==> src/rtl/alu_share_sequencer.sv <==
// alu_share_sequencer: shares one combinational ALU between two requesters with round-robin arbitration.
// Define ALU_FLAGS_EN to add the registered rsp_zero/rsp_neg result flags.
module alu_share_sequencer #(
  parameter int WIDTH = 8,
  parameter int OP_W  = 3
) (
  input  logic             clk,
  input  logic             rst,
  input  logic             req0_valid,
  input  logic [WIDTH-1:0] req0_a,
  input  logic [WIDTH-1:0] req0_b,
  input  logic [OP_W-1:0]  req0_op,
  output logic             req0_ready,
  input  logic             req1_valid,
  input  logic [WIDTH-1:0] req1_a,
  input  logic [WIDTH-1:0] req1_b,
  input  logic [OP_W-1:0]  req1_op,
  output logic             req1_ready,
  output logic [WIDTH-1:0] alu_a,
  output logic [WIDTH-1:0] alu_b,
  output logic [OP_W-1:0]  alu_op,
  input  logic [WIDTH-1:0] alu_result,
  output logic             rsp_valid,
  output logic             rsp_id,
  output logic [WIDTH-1:0] rsp_data,
  input  logic             rsp_ready,
`ifdef ALU_FLAGS_EN
  output logic             rsp_zero,
  output logic             rsp_neg,
`endif
  output logic             busy
);
  // state | meaning
  // IDLE  | arbitrate, accept at most one request
  // EXEC  | operands stable on alu_*, result captured at end of cycle
  // RESP  | response presented until rsp_ready
  typedef enum logic [1:0] {IDLE, EXEC, RESP} state_t;

  state_t state, state_nxt;
  logic   last_id;
  logic   id;
  logic   accept;

  always_comb begin
    state_nxt  = state;
    req0_ready = 1'b0;
    req1_ready = 1'b0;
    case (state)
      IDLE: begin
        // last_id==1 means requester 0 holds priority on a tie
        req0_ready = !rst && req0_valid && (!req1_valid || last_id);
        req1_ready = !rst && req1_valid && (!req0_valid || !last_id);
        if (req0_ready || req1_ready) state_nxt = EXEC;
      end
      EXEC:    state_nxt = RESP;
      RESP:    if (rsp_ready) state_nxt = IDLE;
      default: state_nxt = IDLE;
    endcase
  end

  assign accept    = req0_ready | req1_ready;
  assign rsp_valid = (state == RESP);
  assign busy      = (state != IDLE);

  always_ff @(posedge clk or posedge rst) begin
    if (rst) begin
      state    <= IDLE;
      alu_a    <= '0;
      alu_b    <= '0;
      alu_op   <= '0;
      id       <= 1'b0;
      last_id  <= 1'b1;
      rsp_data <= '0;
      rsp_id   <= 1'b0;
`ifdef ALU_FLAGS_EN
      rsp_zero <= 1'b0;
      rsp_neg  <= 1'b0;
`endif
    end else begin
      state <= state_nxt;
      if (accept) begin
        id      <= req1_ready;
        last_id <= req1_ready;
        alu_a   <= req1_ready ? req1_a  : req0_a;
        alu_b   <= req1_ready ? req1_b  : req0_b;
        alu_op  <= req1_ready ? req1_op : req0_op;
      end
      if (state == EXEC) begin
        rsp_data <= alu_result;
        rsp_id   <= id;
`ifdef ALU_FLAGS_EN
        rsp_zero <= (alu_result == '0);
        rsp_neg  <= alu_result[WIDTH-1];
`endif
      end
    end
  end
endmodule
==> config.mk <==
export PLATFORM = ihp-sg13g2
export DESIGN_NAME = alu_share_sequencer
export DESIGN_NICKNAME = d
export VERILOG_FILES = /design/src/rtl/alu_share_sequencer.sv
export SDC_FILE = /design/constraint.sdc
export NUM_CORES = 1
export LEC_CHECK = 0
export CELL_PAD_IN_SITES_DETAIL_PLACEMENT = 1
export CELL_PAD_IN_SITES_GLOBAL_PLACEMENT = 2
export CORE_MARGIN = 20
export CORE_UTILIZATION = 34
export CTS_BUF_LIST = sg13g2_buf_2
export CTS_CLUSTER_DIAMETER = 60
export DETAILED_ROUTE_END_ITERATION = 12
export DONT_BUFFER_PORTS = 1
export PLACE_DENSITY_LB_ADDON = 0.1
export SLEW_MARGIN = 0
export SYNTH_ARGS = -nofsm -noshare
export SYNTH_HDL_FRONTEND = slang
export SYNTH_SLANG_ARGS = --single-unit
==> constraint.sdc <==
create_clock -name clk -period 1.06 [get_ports clk]
set_clock_uncertainty 0.2 [all_clocks]
set_input_delay 0.159 -clock clk [delete_from_list [all_inputs] [get_ports clk]]
set_output_delay 0.159 -clock clk [all_outputs]
set_load 0.1 [all_outputs]
### Yosys cells after proc, flatten, opt, wreduce, memory -nomap -nowiden

Index checks and enable logic that the tools add are counted.

* flip-flop bits (word level): 32
* output and inout port bits: 32
* logic and storage cells: 35
* input port bits: 51

* muxes and demuxes: 8
* reduce and logical (&&, ||, !) cells: 14
* equality and inequality tests: 4
* bitwise logic cells: 1

Operator list (count)
* $mux W8: 2
* $pmux W2 S3: 1
* $logic_and A1 B1 Y1: 4
* $logic_not A1 Y1: 4
* $mux W2: 2
* $logic_or A1 B1 Y1: 3
* $mux W3: 1
* $eq A2 B1 Y1 const B: 1
* $eq A2 B2 Y1 const B: 1
* $logic_not A2 Y1: 1
* $mux W1: 2
* $ne A2 B1 Y1 const B: 1
* $ne A2 B2 Y1 const B: 1
* $reduce_and A2 Y1: 1
* $reduce_bool A2 Y1: 1
* $or A1 B1 Y1: 1

### Depth between registers and ports, before layout

Gate-level depths: netlist of the first run.

* word-level depth: 6
* depth in mapped cells: 6
* mapped depth without buffers: 5

### Worst setup path after synthesis of the first run

No wires, ideal clock.

* kind: register to register
* start point: register state[1]
* end point: register state[1]
* data required time: 738 ps
* path slack: -384 ps
* period minus slack after synthesis: 1444 ps
* cell stages (with the launch flop): 3
* library setup time: 122 ps
* arrival: 1121 ps
* path buffers: 0
* cell sequence: dfrbpq_1 > nor2b_1 > a21o_1

* cells in the longest elaborated chain, start to end: 3
* elaborated cells between the ends (all ways): 7
* those cells by class: eq/ne: 4; mux: 1; reduce/logical: 2

RTL lines
* start: declaration: line 39 `state_t state, state_nxt;`
* start signal: assignment: line 80 `state <= state_nxt;`
* $eq A2 B2 Y1 *
* named net rsp_valid: line 23 `output logic rsp_valid,`
* $ne A2 B1 Y1 (no line)
* $reduce_and A2 Y1 (no line)

The timed path passes the listed nets; every way through them passes the cells marked *.
A chain may end at the register's enable or synchronous reset.

### Worst setup path in the final report of the first run

* start point: register state[0]
* end point: output port req0_ready

* cells in the longest elaborated chain, start to end: 2

RTL lines
* $logic_not A2 Y1: line 48 `case (state)`
* $mux W1: line 48
* end: declaration: line 13 `output logic req0_ready,`

Every way passes these cells.

==> results of run 1 <==
==> critical path, stage by stage (launching register included) <==
cell and delay [ps]:
dfrbpq_2 200, nor3_2 140, buf_1 110, nand2_2 60
a21oi_2 100, buf_8 130
==> power breakdown <==
part	total (W)	switching [W]	internal (W)
Clock	0.000603	0.000311	0.000292
Combinational	0.00345	0.00231	0.00113
Sequential	0.00251	0.000194	0.00231
Total	0.00656	0.00282	0.00374
==> area by class of cell <==
class                      count  share of cell area (%)
timing repair buffer         123                    41.8
sequential                    32                    32.8
multi-input combinational     78                    19.3
clock buffer                  16                    3.03
inverter                      24                    3.03
==> cells in the mapped netlist (all sizes together) <==
master   n  area [um2]
buf      9         116
mux2     9         163
or2      1        9.07
inv     24         132
nand2b   1        9.07
a21oi   21         191
nand3    1        9.07
nor2b    2        18.1
a21o     2        25.4
nor3     1        16.3
dfrbpq  32        1570
nand2   20         145
o21ai    1        9.07
a22oi   19         206
==> sequential cells by signal, indices dropped and copies added (netlist names) <==
| signal | cells |
|---|---|
| last_id | 1 |
| alu_a | 8 |
| rsp_id | 1 |
| alu_b | 8 |
| rsp_data | 8 |
| alu_op | 3 |
| id | 1 |
| state | 2 |
==> metal layers <==
metal,part of all wire (%),global-route usage [%]
Metal5,0,0
Metal4,0.33,0
Metal3,39,9.53
Metal2,61,19.5
==> metrics by stage <==
| stage | cell area (um2) | std cells |
|---|---|---|
| 4_1_cts | 4260 | 266 |
| 3_5_place_dp | 3170 | 196 |
| 2_1_floorplan | 2660 | 143 |
| 6_report | 4790 | 273 |
| 3_3_place_gp | 3170 | 196 |
| 5_1_grt | 4790 | 273 |
==> kinds of logic (layout without fill, tap and decap cells) <==
group	count (synthesis)	after routing	share of synthesized area, %
mux	9	9	6.24
simple gates	26	26	7.90
flops	32	32	59.9
buf+inv	33	163	9.50
compound gates	43	43	16.5
==> worst paths after layout <==
check / start / end / slack [ps]
min in group asynchronous: rst / alu_a[2] / 290
max reg2reg: state[0] / alu_a[3] / -220
max in group asynchronous: rst / alu_b[5] / 50
max: state[0] / req0_ready / -280
min: req0_valid / last_id / -90
min reg2reg: alu_b[4] / alu_b[4] / 110
==> what timing repair did <==
action                                  in CTS  in global routing
resized for setup                           15                 64
endpoints found under the setup margin      32                 59
setup buffers                                8                  7
hold endpoints to repair                    31                  2
pin swaps                                    5                 38
==> out/results.md, run 1 <==
- **cell depth of the worst flop-to-flop path** 9
- **# diodes** 0
- **sum of routed wire length over all layers** 8.42 mm
- **register area share after synthesis** 59.9%
- **total length of routed Metal4 wires** 28 um
- **Sinks on Clock Net** 32
- **number of maximum-capacitance constraint violations** 0
- **core footprint** 7260 um2
- **path type of the worst min-delay path** primary input to register
- **clock transition time at the flip-flop clock pins of the worst setup and hold paths** 60 ps
- **yosys warns** 1
- **relative max-transition margin** 90.5%
- **routed length on Metal2** 5.13 mm
- **Hold Fails Final Rpt** 2
- **leakage dissipation** 184 nW
- **required time worst endpoint** 700 ps
- **post-detailed-route DRC marker count** 0
- **Longest Clk Path Bufs** 2
- **area of the mapped netlist** 2620 um2
- **post-route minimum period** 1340 ps
- **top library cells by usage in the layout, fill and taps aside** 48 x dlygate4sd3_1, 32 x buf_4, 30 x dfrbpq_1
- **type of element capturing the critical path** output pin
- **global-route wire length before repair** 11.8 mm
- **effective utilization at floorplan** 36.0%
- **DPL Wire Length** 5.87 mm
- **CTS Root Cell** buf_2
- **width of the die** 128 um
- **via count** 1453
- **final worst hold slack** -85.7 ps
- **Clock Latency Late Sink** 250 ps
- **pin count of the biggest net entering global routing** 9
- **setup slack after layout** -279 ps
- **Worst setup SP type** register
- **Crit Path Class** register to output pin
- **mean cell area of the mapped netlist** 18.3 um2
- **total number of tap cells** 0
- **CTS tree** built
- **vias in the first global route** 1592
- **final count of negative-setup-slack endpoints** 34
- **area of the multi-input gates** 927 um2
- **number of primary I/O pins** 83
- **sum of overflow across all layers after global routing** 0
- **Chip Height** 128 um
- **actual transition at the worst max-transition pin** 239 ps
- **number of max-fanout violations in the final report** 0
- **failing checks** hold timing, setup timing
- **result of the run** complete, but fails checks
- **Total Die Area** 16300 um2
- **floorplan row count** 22
- **worst-case setup slack after placement** -192 ps
- **Net count, final** 319
- **CTS buffer count** 9
- **cell depth of the worst hold path** 3
- **Layout fillers** 434
- **commonest non-fill, non-tap cell in the layout** dlygate4sd3_1
- **signed area change from the synthesized netlist to the final layout** 83.0%
- **cts hold-fix bufs** 48
- **number of DRC markers after the initial detailed-route iteration** 48
- **maximum operating frequency** 747 MHz
- **setup total negative slack** -4280 ps
- **syn_nets** 194
- **total design power** 0.00656 W
- **overall fraction of global-route tracks in use** 6.94%
- **Mapped Cells** 143
- **count of input and output buffers** 0
- **sequential cell area in the final layout** 1570 um2
- **mean routed wirelength per cell** 30.8 um
- **WP data arrival** 980 ps
- **Peak VDD IR** 9.94 mV
- **H-tree lvl count** 3
- **Via density** 5.32
- **Critical Path Fanout Max** 3
- **Antenna Violating Nets Remaining** 0
- **count of distinct cell types in the synthesized netlist** 18
- **Tcrit/Tclk final** 126%
- **Final Util** 66.0%
- **share of final-layout standard cells stronger than drive strength 1** 38.5%
- **number of antenna violations at the first check in global routing** 0
- **number of search-and-repair iterations in the first detailed-routing pass** 4
- **max-slew violation count** 0
- **Metal3 wirelength from detailed routing** 3.26 mm
- **Synth Register Bits** 32
- **RSZ-0062 raised after global routing** yes
- **placer congestion estimate** 0.528
- **Power per Cell Area** 1370 nW/um2
No activity file was read; power rests on OpenSTA's default activity.
==> run 2, diff against run 1 <==
==> config.mk (replaced) <==
export PLATFORM = ihp-sg13g2
export DESIGN_NAME = alu_share_sequencer
export DESIGN_NICKNAME = d
export VERILOG_FILES = /design/src/rtl/alu_share_sequencer.sv
export SDC_FILE = /design/constraint.sdc
export NUM_CORES = 1
export LEC_CHECK = 0
export CORE_ASPECT_RATIO = 0.6
export CORE_MARGIN = 20
export CORE_UTILIZATION = 40
export CTS_BUF_LIST = sg13g2_buf_2
export CTS_CLUSTER_DIAMETER = 60
export DETAILED_ROUTE_END_ITERATION = 12
export DONT_BUFFER_PORTS = 1
export SLEW_MARGIN = 0
export SYNTH_ARGS = -nofsm -noshare
export SYNTH_HDL_FRONTEND = slang
export SYNTH_SLANG_ARGS = --single-unit
==> run 2 against run 1 <==
Against the previous run: the flow still finishes with violations (hold timing, setup timing); via count grew 7.5%; critical endpoint is now alu_a[5]; critical path type is now register to register; worst hold slack gained 30 ps; largest cell class unchanged; combinational power grew 2%.
==> out/results.md, run 2 (synthesized netlist as in run 1, its figures left out) <==
- **total number of tap cells** 0
- **cell with the largest stage delay on the worst path** dfrbpq_2
- **total length of routed Metal4 wires** 518 um
- **cell family with the largest share of critical-path delay** buffers and inverters
- **floorplan row count** 15
- **post-detailed-route DRC marker count** 0
- **number of max-fanout violations in the final report** 0
- **biggest regs** alu_a (8), alu_b (8), rsp_data (8)
- **Metal3 wirelength from detailed routing** 3.32 mm
- **Longest Clk Path Bufs** 2
- **biggest cell delay along the critical path** 190 ps
- **R2R Path Start** state[0]
- **number of primary I/O pins** 83
- **commonest non-fill, non-tap cell in the layout** dlygate4sd3_1
- **number of maximum-capacitance constraint violations** 0
- **width of the die** 144 um
- **type of element capturing the critical path** register
- **max-slew violation count** 0
- **RSZ-0062 raised after global routing** yes
- **count of input and output buffers** 0
- **actual transition at the worst max-transition pin** 228 ps
- **DPL Wire Length** 5.52 mm
- **number of buffers and inverters on the critical path** 4
- **Tcrit/Tclk final** 121%
- **final worst hold slack** -56.1 ps
- **top library cells by usage in the layout, fill and taps aside** 48 x dlygate4sd3_1, 30 x dfrbpq_1, 30 x buf_4
- **Clock Latency Late Sink** 230 ps
- **Sinks on Clock Net** 32
- **sum of routed wire length over all layers** 8.67 mm
- **# diodes** 0
- **signed area change from the synthesized netlist to the final layout** 82.9%
- **pin count of the biggest net entering global routing** 9
- **CTS buffer count** 9
- **clock transition time at the flip-flop clock pins of the worst setup and hold paths** 60 ps
- **CTS tree** built
- **total design power** 0.00662 W
- **share of final-layout standard cells stronger than drive strength 1** 38.9%
- **relative max-transition margin** 90.9%
- **CTS Root Cell** buf_2
- **required time worst endpoint** 980 ps
- **failing checks** hold timing, setup timing
- **Antenna Violating Nets Remaining** 0
- **area after detailed placement** 3170 um2
- **number of search-and-repair iterations in the first detailed-routing pass** 4
- **effective utilization at floorplan** 44.3%
- **final standard cell area without fillers** 4790 um2
- **Chip Height** 103 um
- **Peak VDD IR** 17.6 mV
- **core footprint** 5910 um2
- **H-tree lvl count** 3
- **most used cell along the critical path** buf_2
- **routed length on Metal2** 4.83 mm
- **maximum operating frequency** 782 MHz
- **post-route minimum period** 1280 ps
- **global-route wire length before repair** 11.9 mm
- **Hold Fails Final Rpt** 1
- **via count** 1562
- **Worst setup SP type** register
- **Min-Delay Startpoint** req0_valid
- **number of antenna violations at the first check in global routing** 0
- **Via density** 5.79
- **Total Die Area** 14800 um2
- **Final Util** 81.1%
- **placer congestion estimate** 0.599
- **sum of overflow across all layers after global routing** 0
- **vias in the first global route** 1577
- **leakage dissipation** 134 nW
- **launching instance or port of the critical path** state[0]
- **cts hold-fix bufs** 48
- **mean routed wirelength per cell** 32.1 um
- **number of DRC markers after the initial detailed-route iteration** 110
- **Critical Path Fanout Max** 5
- **Crit Path Class** register to register
- **result of the run** complete, but fails checks
- **final count of negative-setup-slack endpoints** 27
- **Power per Cell Area** 1380 nW/um2
- **WP data arrival** 1200 ps
- **overall fraction of global-route tracks in use** 7.44%
- **setup total negative slack** -4340 ps
- **Net count, final** 316
- **cell breakdown of the critical path** nor3_2, buf_2, buf_1, o21ai_1, buf_4, buf_2, a21oi_2, a22oi_1
- **setup slack after layout** -219 ps
- **path type of the worst min-delay path** primary input to register
## run 2: cell count changes in the layout (fill, tap and decap cells not counted), moves of 2 or more
cell,delta
buf_8,+5
buf_2,-3
buf_1,-2
buf_4,-2
## run 2: worst reg2reg max path, stage delays in order, from the launching register on
cell and delay, ps:
dfrbpq_2 190, nor3_2 100, buf_2 110, buf_1 80, o21ai_1 100, buf_4 130
buf_2 100, a21oi_2 60, a22oi_1 80
## run 2: path summary, 6_finish.rpt
kind | end | slack (ps) | depth (start not counted)
max in group asynchronous | alu_a[7] | 60 | 3
hold / removal | last_id | -60 | 3
hold reg to reg | alu_a[0] | 110 | 2
setup reg to reg | alu_a[5] | -220 | 8
setup / recovery | alu_a[5] | -220 | 8
min in group asynchronous | state[0] | 300 | 2
## run 2: through the flow
stage,hold WS [ps],setup WS (ps),instances
CTS,-111,-210,266
global placement,66.6,-50.0,195
detailed placement,68.2,-141,195
global route,-67.4,-315,270
floorplan,58.2,-40.5,143
finish,-56.1,-219,270
## run 2: area by class of cell
type                    instances  area [um2]
flip-flops and latches         32        1570
inverters                      24         140
clock buffers                  16         145
multi-input cells              78         927
fillers                       196        1120
repair buffers                120        2000
## run 2: report_power, final
| part | switching [W] | internal (W) | total, W |
|---|---|---|---|
| logic | 0.00235 | 0.00117 | 0.00351 |
| registers | 0.000211 | 0.00232 | 0.00253 |
| clock network | 0.000284 | 0.000291 | 0.000576 |
| total | 0.00284 | 0.00377 | 0.00662 |
## run 2: routing by layer
metal / part of all wire [%] / track usage [%]
Metal5: 0 / 0
Metal3: 38 / 10.3
Metal2: 56 / 20.5
Metal4: 6.0 / 0.313
## run 2: timing repair
action	4_1_cts	5_1_grt
setup endpoints to repair	29	60
resized for setup	32	56
hold endpoints to repair	31	2
setup buffers	8	5
pin swaps	25	16
==> run 3, diff against run 2 <==
--- a/config.mk
+++ b/config.mk
@@ -5,7 +5,8 @@
 export SDC_FILE = /design/constraint.sdc
 export NUM_CORES = 1
 export LEC_CHECK = 0
-export CORE_ASPECT_RATIO = 0.6
+export CAP_MARGIN = 0
+export CORE_ASPECT_RATIO = 1.1
 export CORE_MARGIN = 20
 export CORE_UTILIZATION = 40
 export CTS_BUF_LIST = sg13g2_buf_2
==> run 3 against run 2 <==
Against the previous run: the flow still finishes with violations (hold timing, setup timing); worst setup slack better by 11 ps; clock-buffer cell count unchanged; total power down 3.8%; die area down 1.4%; non-clock buffer count up 3; critical path depth down 3; critical endpoint is now req1_ready; largest cell class unchanged; highest routed layer unchanged.
==> out/results.md, run 3 (synthesized netlist as in run 1, its figures left out) <==
- **cell family with the largest share of critical-path delay** buffers and inverters
- **cell depth of the worst flop-to-flop path** 8
- **final worst hold slack** -7.84 ps
- **RSZ-0062 raised after global routing** yes
- **setup slack after layout** -207 ps
- **number of primary I/O pins** 83
- **Via density** 5.74
- **mean routed wirelength per cell** 29.1 um
- **Power per Cell Area** 1450 nW/um2
- **failing checks** hold timing, setup timing
- **post-detailed-route DRC marker count** 0
- **number of max-fanout violations in the final report** 0
- **via count** 1568
- **final count of negative-setup-slack endpoints** 27
- **effective utilization at floorplan** 42.9%
- **total number of tap cells** 0
- **Min-Delay Startpoint** req0_valid
- **placer congestion estimate** 0.575
- **number of standard cells in the layout, taps in and fillers out** 273
- **CTS buffer count** 9
- **count of input and output buffers** 0
- **Net count, final** 319
- **Peak VDD IR** 12.8 mV
- **FF-to-FF End** alu_op[0]
- **CTS Root Cell** buf_2
- **Critical Path Fanout Max** 2
- **worst-case setup slack after placement** -92.6 ps
- **CTS tree** built
- **Longest Clk Path Bufs** 2
- **Hold Fails Final Rpt** 1
- **number of search-and-repair iterations in the first detailed-routing pass** 4
- **Min-Delay Endpoint** last_id
- **Antenna Violating Nets Remaining** 0
- **global-route track usage on Metal3** 10.2%
- **grt Metal2 use** 19.9%
- **relative max-transition margin** 91.2%
- **share of final-layout standard cells stronger than drive strength 1** 28.6%
- **cell breakdown of the critical path** nor3_2, buf_1, nand3_1, inv_2, buf_8
- **H-tree lvl count** 3
- **DPL Wire Length** 5.24 mm
- **required time worst endpoint** 700 ps
- **top library cells by usage in the layout, fill and taps aside** 48 x dlygate4sd3_1, 31 x buf_4, 30 x dfrbpq_1
- **path type of the worst min-delay path** primary input to register
- **slack of the worst reg-to-reg path** -200 ps
- **number of maximum-capacitance constraint violations** 0
- **cell depth of the worst hold path** 4
- **number of DRC markers after the initial detailed-route iteration** 72
- **number of buffers and inverters on the critical path** 3
- **maximum operating frequency** 789 MHz
- **R2R Path Start** state[0]
- **number of antenna violations at the first check in global routing** 0
- **floorplan row count** 21
- **leakage dissipation** 155 nW
- **biggest cell delay along the critical path** 200 ps
- **actual transition at the worst max-transition pin** 220 ps
- **clock transition time at the flip-flop clock pins of the worst setup and hold paths** 60 ps
- **sum of overflow across all layers after global routing** 0
- **type of element capturing the critical path** output pin
- **overall fraction of global-route tracks in use** 7.27%
- **GRT Max-Usage Layer** Metal2
- **global-route wire length before repair** 11.3 mm
- **width of the die** 117 um
- **total design power** 0.00637 W
- **Clock Latency Late Sink** 240 ps
- **# diodes** 0
- **final standard cell area without fillers** 4400 um2
- **Crit Path Class** register to output pin
- **dpl cells** 197
- **Sinks on Clock Net** 32
- **post-route minimum period** 1270 ps
- **Tcrit/Tclk final** 120%
- **grt Metal4 use** 0.260%
- **setup total negative slack** -4040 ps
- **vias in the first global route** 1561
- **biggest regs** alu_a (8), alu_b (8), rsp_data (8)
- **cell with the largest stage delay on the worst path** dfrbpq_2
- **signed area change from the synthesized netlist to the final layout** 68.1%
- **Worst setup SP type** register
- **result of the run** complete, but fails checks
- **cts hold-fix bufs** 48
- **max-slew violation count** 0
- **sum of routed wire length over all layers** 7.94 mm
- **Total Die Area** 14600 um2
- **area after detailed placement** 3190 um2
- **Crit path depth** 5
- **core footprint** 6100 um2
- **Chip Height** 125 um
- **commonest non-fill, non-tap cell in the layout** dlygate4sd3_1
- **WP data arrival** 910 ps
- **pin count of the biggest net entering global routing** 9
run 3: cell types whose count changed in the layout (fill, tap and decap cells not counted), sizes merged:
cell / before / now
buf: 88 / 91
run 3: tightest hold or removal path, cell delays in order:
cell and delay (ps):
nand2_2 30, buf_1 70, buf_1 80, a21oi_1 60
run 3: area by class of cell:
class	instances	area [um2]
repair buffers	123	1720
fillers	247	1700
flip-flops and latches	32	1570
multi-input cells	78	829
clock buffers	16	145
inverters	24	134
run 3: stage by stage:
stage | util, % | hold WS (ps)
2_1_floorplan | - | 58.2
3_3_place_gp | 52.3 | 64.4
3_5_place_dp | 52.3 | 67.6
4_1_cts | 69.5 | -47.7
5_1_grt | 72.2 | -17.5
6_report | 72.2 | -7.84
run 3: worst max-delay path by stage:
stage,to,slack (ps),from
after floorplan,state[1],-40,state[1]
after global placement,alu_a[2],-60,state[0]
after detailed placement,alu_op[0],-90,state[0]
after CTS,req1_ready,-210,state[0]
after global routing,req1_ready,-280,state[0]
final,req1_ready,-210,state[0]
run 3: power by group:
group / switching (W) / total, W / internal (W)
clock: 0.000297 / 0.000588 / 0.000291
combinational: 0.00227 / 0.00327 / 0.000998
sequential: 0.000194 / 0.00251 / 0.00231
run 3: layer usage:
layer,vias to the layer above,wire [um]
Metal2,741,4430
Metal1,760,-
Metal4,0,362
Metal3,67,3140
Metal5,-,0
run 3: repair_timing:
item	CTS	global route
cloned	0	0
pin swaps	3	1
setup buffers	10	4
endpoints found under the setup margin	24	61
gates resized for setup	8	30
hold endpoints to repair	37	1
